**config.mk**
```make
export PLATFORM = asap7
export DESIGN_NAME = str_assembler
export DESIGN_NICKNAME = d
export VERILOG_FILES = /design/src/rtl/str_asm_pkg.sv /design/src/rtl/str_assembler.sv
export SDC_FILE = /design/constraint.sdc
export NUM_CORES = 1
export LEC_CHECK = 0
export BUFFER_PORTS_ARGS = -buffer_cell BUFx4_ASAP7_75t_R
export CAP_MARGIN = 40
export CORE_MARGIN = 2
export CORE_UTILIZATION = 52
export CORNER = TC
export CTS_BUF_LIST = BUFx8_ASAP7_75t_R
export DETAILED_ROUTE_END_ITERATION = 10
export PLACE_DENSITY = 0.83
export SLEW_MARGIN = 25
export SYNTH_ARGS = -nofsm -noshare
export SYNTH_HDL_FRONTEND = slang
export SYNTH_SLANG_ARGS = --single-unit
```
**constraint.sdc**
```tcl
# times in ps, capacitances in fF
create_clock -name clk -period 235 [get_ports clk]
set_input_delay 35.25 -clock clk [delete_from_list [all_inputs] [get_ports clk]]
set_output_delay 35.25 -clock clk [all_outputs]
set_load 10 [all_outputs]
```
**src/rtl/str_asm_pkg.sv**
```systemverilog
// Shared definitions for the string assembler: character width and FSM states.
package str_asm_pkg;

    localparam int CHAR_W = 8;

    typedef enum logic {
        COLLECT = 1'b0,
        HOLD    = 1'b1
    } state_t;

endpackage

```
**src/rtl/str_assembler.sv**
```systemverilog
// String assembler: collects character beats into a right-justified packed
// string (last character in the low byte), then presents it until consumed.
module str_assembler
    import str_asm_pkg::*;
#(
    parameter int MAX_LEN = 16
) (
    input  logic                         clk,
    input  logic                         rst_n,
    input  logic                         in_valid,
    output logic                         in_ready,
    input  logic [CHAR_W-1:0]            in_char,
    input  logic                         in_last,
    input  logic                         in_empty,
    output logic                         out_valid,
    input  logic                         out_ready,
    output logic [CHAR_W*MAX_LEN-1:0]    out_str,
    output logic [$clog2(MAX_LEN+1)-1:0] out_len,
    output logic                         out_ovf
);

    localparam int LEN_W = $clog2(MAX_LEN+1);
    localparam int BUF_W = CHAR_W * MAX_LEN;

    state_t             state_q;
    state_t             state_d;
    logic [BUF_W-1:0]   buf_q;
    logic [LEN_W-1:0]   cnt_q;
    logic               ovf_q;

    logic               accept;
    logic               real_char;
    logic               full;
    logic               consume;

    // A beat carries a real character only when it is not marked empty and is
    // not NUL; NUL bytes vanish exactly as in SV string assignment.
    assign accept    = in_valid && in_ready;
    assign real_char = accept && !in_empty && (in_char != '0);
    assign full      = (cnt_q == LEN_W'(MAX_LEN));
    assign consume   = out_valid && out_ready;

    assign in_ready  = (state_q == COLLECT);
    assign out_valid = (state_q == HOLD);
    assign out_str   = buf_q;
    assign out_len   = cnt_q;
    assign out_ovf   = ovf_q;

    // State register; reset abandons any partial or held string.
    always_ff @(posedge clk or negedge rst_n) begin
        if (!rst_n) begin
            state_q <= COLLECT;
        end else begin
            state_q <= state_d;
        end
    end

    // Next state: the last accepted beat closes the string, consumption reopens.
    always_comb begin
        state_d = state_q;
        case (state_q)
            COLLECT: if (accept && in_last) state_d = HOLD;
            HOLD:    if (out_ready)         state_d = COLLECT;
            default: state_d = COLLECT;
        endcase
    end

    // Shift buffer, count and overflow flag; characters beyond MAX_LEN are
    // dropped so the first MAX_LEN survive, and the flag records the loss.
    always_ff @(posedge clk or negedge rst_n) begin
        if (!rst_n) begin
            buf_q <= '0;
            cnt_q <= '0;
            ovf_q <= 1'b0;
        end else if (consume) begin
            buf_q <= '0;
            cnt_q <= '0;
            ovf_q <= 1'b0;
        end else if (real_char) begin
            if (full) begin
                ovf_q <= 1'b1;
            end else begin
                buf_q <= BUF_W'({buf_q, in_char});
                cnt_q <= cnt_q + LEN_W'(1);
            end
        end
    end

endmodule
```
==> results of run 1 <==
==> where the power goes <==
group	switching [uW]	total, uW	internal [uW]
clock	271	591	320
sequential	56.1	537	481
combinational	396	626	230
total	723	1750	1030
==> registers in the layout, summed over array words and instances (netlist names) <==
name	cells
out_len	5
out_str	128
out_valid	1
out_ovf	1
==> layout by cell type, fill, tap and decap left out, types with 4 or more instances in the layout <==
cell	synthesis	layout
OAI21x1	122	122
INVx2	1	6
TIEHIx1	1	135
NOR2x1	10	10
BUFx6f	25	34
INVx4	0	6
AO221x1	121	121
BUFx12f	1	20
INVx1	137	133
DFFASRHQNx1	135	135
AO21x1	9	9
AND3x1	11	11
BUFx4	0	142
BUFx8	0	21
BUFx2	42	4
BUFx3	2	33
==> path summary, 6_finish.rpt <==
path / to / startpoint / cells after the start
min reg2reg: out_str[124]$_DFFE_PN0P_ / out_str[116]$_DFFE_PN0P_ / 1
min: out_str[2]$_DFFE_PN0P_ / in_char[2] / 3
min in group asynchronous: out_str[53]$_DFFE_PN0P_ / rst_n / 3
max: out_str[105]$_DFFE_PN0P_ / out_valid$_DFF_PN0_ / 7
max reg2reg: out_str[105]$_DFFE_PN0P_ / out_valid$_DFF_PN0_ / 7
max in group asynchronous: out_str[115]$_DFFE_PN0P_ / rst_n / 3
==> synthesized netlist by cell type <==
cell type,count,area (um2)
OA211x2,1,0.117
BUFx6f,25,3.65
BUFx3,2,0.175
AND3x1,11,0.962
OAI21x1,122,14.2
INVx1,137,5.99
NOR2x1,10,0.875
OA22x2,1,0.146
INVx2,1,0.0583
AO221x1,121,17.6
AOI21x1,1,0.117
TIEHIx1,1,0.0437
AND4x1,2,0.204
XNOR2x2,1,0.160
AND2x2,3,0.262
NAND2x2,2,0.292
AOI211x1,1,0.175
DFFASRHQNx1,135,51.2
AO21x2,2,0.204
AO22x1,1,0.131
BUFx2,42,3.06
BUFx12f,1,0.262
OR3x1,3,0.262
AO21x1,9,0.787
OR4x1,3,0.306
==> layout make-up <==
class	instances	area (um2)	share of cell area
multi-input combinational	294	36.9	0.271
timing repair inverter	1	0.0875	0.000642
tie	135	5.90	0.0434
inverter	138	6.21	0.0456
tap	102	2.97	0.0218
clock buffer	21	3.67	0.0270
clock inverter	11	1.08	0.00792
sequential	135	51.2	0.376
timing repair buffer	235	28.2	0.207
==> layer usage <==
metal,vias to the layer above,GRT usage,wire (um)
M7,-,0,0
M6,0,0,0
M5,0,0.0249,109
M4,135,0.0333,413
M3,955,0.187,1280
M2,4174,0.209,749
M1,2748,-,-
==> per-stage QoR <==
step,setup TNS [ps],cells,utilization
2_1_floorplan,-9230,772,-
3_3_place_gp,-3361,1000,0.650
3_5_place_dp,-3537,1000,0.650
4_1_cts,-2244,1050,0.692
5_1_grt,-4025,1072,0.713
6_report,-3135,1072,0.713
==> timing repair <==
| action | CTS | global route |
|---|---|---|
| hold buffers | 2 | 1 |
| gates cloned | 7 | 4 |
| pin swaps | 15 | 13 |
| hold endpoints to repair | 13 | 1 |
| resized for setup | 39 | 35 |
| setup buffers | 9 | 18 |
| setup endpoints to repair | 137 | 144 |
==> cell families (layout without fill, tap and decap cells) <==
kind of cell           count (synthesis)  count (layout)  share of synthesized area
AND/OR/NAND/NOR                       34              34                     0.0312
XOR/XNOR                               1               1                    0.00158
buffers and inverters                208             406                      0.130
AO/OA/AOI/OAI                        259             259                      0.331
flip-flops                           135             135                      0.505
other                                  1             135                   0.000432
==> worst max-delay path: stages, from the launching register on <==
cell and delay [ps]:
DFFASRHQNx1 62, AND2x2 29, OA211x2 41, BUFx6f 25, BUFx6f 21, BUFx12f 18, AO221x1 31, OAI21x1 9
==> metrics, run 1 <==
Critical Setup Path Class reg2reg; drt drc 0; PwrDens about 13000 nW/um2; Std-Cell Rows 51; final RePlAce weighted congestion 0.572; Place WS -32.3 ps; Congestion Overflow GR 0; design area between 100 and 150 um2; post-DR vias/cell 7.47; failing checks negative setup slack; root buffer cell BUFx8; YS warnings 1; post-route antenna net violation count 0; Area Growth Syn to Fin 34.4%; Least-Margin Pin Slew between 80 and 90 ps; setup slack after layout -28.7 ps; Tmin final approximately 260 ps; Final HPWL DP ~1700 um; drt first pass iters 5; clock-pin slew on the worst setup and hold paths 16 ps; Final Hold Vio Count 0; Yosys reg bits about 140; Leak Pwr approximately 0.12 uW; CP Launch Type flop; WL final 2550 um; Die H 18.0 um; vias in the first global route between 6000 and 7000; share of the clock period used by the worst path 1.12; total number of vias roughly 8000; final count of pins violating max slew 0; RSZ-0062 raised after global routing yes; final hold slack 8.10 ps; maximum number of pins on one net before global-route repair 57; Synth Instances 638; CTS tree built; r2r setup slk -29 ps; CTS sink count approximately 140; WP data arrival approximately 300 ps; DP Area ~120 um2; Avg Synthesized Cell Area 0.159 um2; GRT Util Overall 0.0929; sequential area share after synthesis 0.505; Rel. slew slack 0.722; Design Power between 1500 and 2000 uW; Crit. End Element flop; CP max FO 5; status finished with violations; maxcap violations 0; io pins 150; latest clock arrival within the worst-skew pair approximately 67 ps; CTS max path bufs 2; Yosys cell types 25; DR WL/cell 2.38 um; number of CTS-inserted buffers 17; die footprint roughly 320 um2; final layout net count roughly 970; Cell Area, Synth 101 um2; Worst EP required ~280 ps; hold crit path type in2reg; Max H-tree Level 4; area of the core ~190 um2; Initial Util 0.530; share of cells above drive strength 1 0.292; clock skew 8.73 ps; IO buf count between 100 and 150; Peak VDD IR 4.74 mV; global-route wire length before repair between 3000 and 4000 um; final setup fails between 100 and 150; First DRT Iteration DRCs 425; FMAX ~3.8 GHz; die width ~18 um; fill cell count just over 900; number of diodes 0
Power figures use the tool's default switching activity.
==> run 2, diff against run 1 <==
==> constraint.sdc (replaced) <==
# times in ps, capacitances in fF
create_clock -name clk -period 235 [get_ports clk]
set_input_delay 35.25 -clock clk [delete_from_list [all_inputs] [get_ports clk]]
set_output_delay 35.25 -clock clk [all_outputs]
set_load 5 [all_outputs]
==> metrics, run 2 (synthesized netlist as in run 1, its figures left out) <==
io pins 150 (unchanged); design area 135 um2 (-1.2%); Place WS -33.3 ps (-1.04 ps); final count of pins violating max slew 0 (unchanged); DP Area 123 um2 (-0.67%); Std-Cell Rows 51 (unchanged); die footprint 322 um2 (unchanged); maxcap violations 0 (unchanged); total number of vias 7965 (-0.59%); GRT Util Overall 0.0942 (+0.00128); status finished with violations; Congestion Overflow GR 0 (unchanged); Crit. End Element flop; root buffer cell BUFx8; Initial Util 0.530 (unchanged); latest clock arrival within the worst-skew pair 62 ps (-5 ps); drt first pass iters 5 (unchanged); final setup fails 135 (unchanged); Final Util 0.704 (-0.00870); IO buf count 149 (unchanged); setup slack after layout -38.4 ps (-9.74 ps); vias in the first global route 6952 (+0.029%); maximum number of pins on one net before global-route repair 66 (+16%); Peak VDD IR 4.68 mV (-1.2%); RSZ-0062 raised after global routing yes; most common cell after layout, fill and taps aside BUFx4; Finished Layout Cells 1050 (-2.1%); die width 18.0 um (unchanged); hold crit path type in2reg; final layout net count 953 (-1.9%); commonest non-fill, non-tap cells in the layout 144 x BUFx4, 138 x INVx1, 135 x DFFASRHQNx1, 135 x TIEHIx1, 122 x OAI21x1; clock-pin slew on the worst setup and hold paths 13 ps (-3 ps); max reg flops 128 (unchanged); share of cells above drive strength 1 0.270 (-0.0217); PwrDens 11800 nW/um2 (-8.1%); Final Hold Vio Count 0 (unchanged); CTS sink count 135 (unchanged); Die H 18.0 um (unchanged); WL final 2610 um (+2.3%); CTS max path bufs 2 (unchanged); First DRT Iteration DRCs 477 (+12%); placed insts 988 (-1.2%); Rel. slew slack 0.658 (-0.0643); Tmin final 273 ps (+9.74 ps); FMAX 3.66 GHz (-3.6%); CP Launch Type flop; final RePlAce weighted congestion 0.578 (+1.0%); Max H-tree Level 4 (unchanged); post-route antenna net violation count 0 (unchanged); number of CTS-inserted buffers 17 (unchanged); post-DR vias/cell 7.59 (+1.5%); area of the core 191 um2 (unchanged); Final HPWL DP 1670 um (-2.9%); fill cell count 914 (-2.1%); clock skew 3.84 ps (-4.89 ps); Critical Setup Path Class reg2reg; CTS tree built; Area Growth Syn to Fin 32.8%; number of diodes 0 (unchanged); Least-Margin Pin Slew 110 ps (+20.6 ps); failing checks negative setup slack; WP data arrival 314 ps (+9 ps); DR WL/cell 2.49 um (+4.5%); Leak Pwr 0.120 uW (-1.6%); global-route wire length before repair 3950 um (+1.1%); Worst EP required 276 ps (about the same); CP max FO 65 (+60); share of the clock period used by the worst path 1.16 (+0.0415); drt drc 0 (unchanged)
==> run 2: critical path, cell delays in order, from the launching register on <==
cell	delay (ps)
DFFASRHQNx1	63
AND2x2	29
OA211x2	47
BUFx10	37
AO221x1	48
OAI21x1	10
==> run 2: final timing paths <==
kind,endpoint,cells past startpoint,slack (ps),startpoint
hold reg to reg,out_str[50]$_DFFE_PN0P_,1,57,out_str[42]$_DFFE_PN0P_
setup / recovery,out_str[68]$_DFFE_PN0P_,5,-38,out_valid$_DFF_PN0_
min in group asynchronous,out_str[64]$_DFFE_PN0P_,2,5,rst_n
hold / removal,out_valid$_DFF_PN0_,2,3,in_last
max in group asynchronous,out_str[122]$_DFFE_PN0P_,3,133,rst_n
setup reg to reg,out_str[68]$_DFFE_PN0P_,5,-38,out_valid$_DFF_PN0_
==> run 2: cell type report <==
class | instances | area [um2] | share of cell area
clock buffers | 21 | 3.67 | 0.0273
flip-flops and latches | 135 | 51.2 | 0.380
multi-input cells | 294 | 36.9 | 0.274
clock inverters | 7 | 0.394 | 0.00293
well taps | 102 | 2.97 | 0.0221
tie cells | 135 | 5.90 | 0.0439
inverters | 138 | 6.15 | 0.0457
repair buffers | 218 | 27.4 | 0.203
==> run 2: where the power goes <==
group          internal, uW  total [uW]  switching, uW
Combinational           218         506            288
Clock                   308         548            241
Sequential              481         538           56.6
==> run 2: repair_timing <==
action	4_1_cts	5_1_grt
pin swaps	1	14
setup buffers	11	10
endpoints found under the hold margin	33	0
cloned	8	6
hold buffers	1	0
resized for setup	25	22
endpoints found under the setup margin	134	140
==> run 2: metal layers <==
layer	up-vias	track usage	wire, um
M7	-	0	0
M6	0	0	0
M5	0	0.0233	105
M4	122	0.0391	461
M3	992	0.188	1310
M2	4143	0.211	735
M1	2708	-	-
==> run 2: per-stage QoR <==
stage               hold slack (ps)  power (uW)  TNS (ps)
CTS                            1.32        1570     -2807
detailed placement             57.6         991     -3898
global route                  0.705        1640     -4378
global placement               58.1         990     -3628
finish                         3.48        1590     -3761
floorplan                      14.1         842     -5640
==> run 3, diff against run 2 <==
==> constraint.sdc (replaced) <==
# times in ps, capacitances in fF
create_clock -name clk -period 235 [get_ports clk]
set_input_delay 11.75 -clock clk [delete_from_list [all_inputs] [get_ports clk]]
set_output_delay 11.75 -clock clk [all_outputs]
set_load 5 [all_outputs]
==> metrics, run 3 (synthesized netlist as in run 1, its figures left out) <==
hold crit path type in2reg; clock skew 4.06 ps (+0.216 ps); First DRT Iteration DRCs 465 (-2.5%); Final Util 0.683 (-0.0208); final hold slack 5.40 ps (+1.93 ps); WL final 2510 um (-3.8%); vias in the first global route 6861 (-1.3%); CTS tree built; hold path startpoint in_char[3]; WP data arrival 306 ps (-8 ps); M2 wire length 705 um (-4.1%); fill cell count 976 (+6.8%); RSZ-0062 raised after global routing yes; clock-pin slew on the worst setup and hold paths 16 ps (+3 ps); M4 wire length 449 um (-2.6%); maxcap violations 0 (unchanged); CTS sink count 135 (unchanged); Final Hold Vio Count 0 (unchanged); reg2reg end out_str[76]$_DFFE_PN0P_; io pins 150 (unchanged); P_int 972 uW (-3.4%); Clk pwr share 0.366 (+0.022); final RePlAce weighted congestion 0.568 (-1.6%); final count of pins violating max slew 0 (unchanged); share of cells above drive strength 1 0.270 (about the same); switching share of total power 0.383 (+0.0154); Sum Neg Setup Slack -1603 ps (+2158 ps); routed length on M3 1270 um (-3.0%); final setup fails 132 (-2.2%); R2R depth 6 (+1); Least-Margin Pin Slew 158 ps (+48.5 ps); Critical Setup Path Class reg2reg; max reg flops 128 (unchanged); Die H 18.0 um (unchanged); Final HPWL DP 1700 um (+1.8%); CTS max path bufs 2 (unchanged); Std-Cell Rows 51 (unchanged); Design Power 1580 uW (-1.0%); IO buf count 149 (unchanged); Crit. End Element flop; CP Launch Type flop; r2r startpoint out_valid$_DFF_PN0_; FMAX 3.97 GHz (+8.6%); die width 18.0 um (unchanged); number of CTS-inserted buffers 17 (unchanged); GRT Util Overall 0.0915 (-0.00267); die footprint 322 um2 (unchanged); PwrDens 12100 nW/um2 (+2.0%); share of the clock period used by the worst path 1.07 (-0.0925); Cells on Worst Hold Path 4 (+2); switching power 604 uW (+3.1%); Multi-input gate area 37.0 um2 (+0.44%); drt drc 0 (unchanged); drt first pass iters 5 (unchanged); Worst EP required 290 ps (+14 ps); Comb pwr share 0.293 (-0.025); Max H-tree Level 4 (unchanged); register area 51.2 um2 (unchanged); CP max FO 32 (-51%); post-route antenna net violation count 0 (unchanged); maximum number of pins on one net before global-route repair 54 (-18%); commonest non-fill, non-tap cells in the layout 149 x BUFx4, 136 x INVx1, 135 x DFFASRHQNx1, 135 x TIEHIx1, 122 x OAI21x1; number of diodes 0 (unchanged); Area Growth Syn to Fin 28.9%; share of power burned in registers 0.342 (+0.004); status finished with violations; Congestion Overflow GR 0 (unchanged); DR WL/cell 2.40 um (-3.4%); Initial Util 0.530 (unchanged); setup slack after layout -16.7 ps (+21.7 ps); Rel. slew slack 0.506 (-0.152); post-DR vias/cell 7.44 (-2.0%); area of the core 191 um2 (unchanged); global-route wire length before repair 3850 um (-2.7%); total number of vias 7778 (-2.3%); Worst Hold Path EP out_str[3]$_DFFE_PN0P_; final layout net count 945 (-0.84%); most common cell after layout, fill and taps aside BUFx4; failing checks negative setup slack; Tmin final 252 ps (-21.7 ps); Place WS -17.9 ps (+15.4 ps); r2r setup slk -17 ps (+22 ps); root buffer cell BUFx8; latest clock arrival within the worst-skew pair 63 ps (about the same); Peak VDD IR 4.45 mV (-5.0%); Leak Pwr 0.110 uW (-8.4%)
## run 3: layout make-up
cell class,instances,share of cell area
tie cells,135,0.0452
well taps,102,0.0228
clock buffers,20,0.0268
repair buffers,209,0.176
clock inverters,12,0.00704
flip-flops and latches,135,0.392
multi-input cells,295,0.284
inverters,138,0.0466
## run 3: worst max-delay path by stage
stage | endpoint | slack, ps | cells after the start | start
after floorplan | out_str[10]$_DFFE_PN0P_ | -46 | 6 | out_valid$_DFF_PN0_
after global placement | out_str[27]$_DFFE_PN0P_ | -16 | 5 | out_valid$_DFF_PN0_
after detailed placement | out_str[14]$_DFFE_PN0P_ | -18 | 5 | out_valid$_DFF_PN0_
after CTS | out_str[32]$_DFFE_PN0P_ | -15 | 5 | out_valid$_DFF_PN0_
after global routing | out_str[64]$_DFFE_PN0P_ | -20 | 6 | out_valid$_DFF_PN0_
final | out_str[76]$_DFFE_PN0P_ | -17 | 6 | out_valid$_DFF_PN0_
## run 3: critical path: stages (launching register included)
cell and delay (ps):
DFFASRHQNx1 61, AND2x2 27, OA211x2 41, BUFx6f 23, NAND2x2 23, BUFx10 40
OAI21x1 16
## run 3: timing repair
item / CTS / global route
pin swaps: 1 / 24
gates cloned: 0 / 5
endpoints found under the setup margin: 132 / 134
hold buffers: 14 / 0
endpoints found under the hold margin: 43 / 0
setup buffers: 1 / 4
resized for setup: 7 / 24
## run 3: routing by layer
layer,global-route usage,up-vias,part of all wire
M1,-,2697,-
M3,0.180,980,0.50
M7,0,-,0
M2,0.210,3993,0.28
M4,0.0331,108,0.18
M6,0,0,0
M5,0.0253,0,0.035
## run 3: power groups by stage
| stage | combinational, uW | sequential (uW) | clock [uW] |
|---|---|---|---|
| 2_1_floorplan | 301 | 541 | 0 |
| 3_3_place_gp | 436 | 549 | 0 |
| 3_5_place_dp | 440 | 548 | 0 |
| 4_1_cts | 449 | 538 | 579 |
| 5_1_grt | 481 | 542 | 600 |
| 6_report | 461 | 538 | 577 |
## run 3: per-stage QoR
step	cells	instance area (um2)
6_report	1046	131
2_1_floorplan	772	107
5_1_grt	1046	131
4_1_cts	1037	128
3_3_place_gp	990	123
3_5_place_dp	990	123
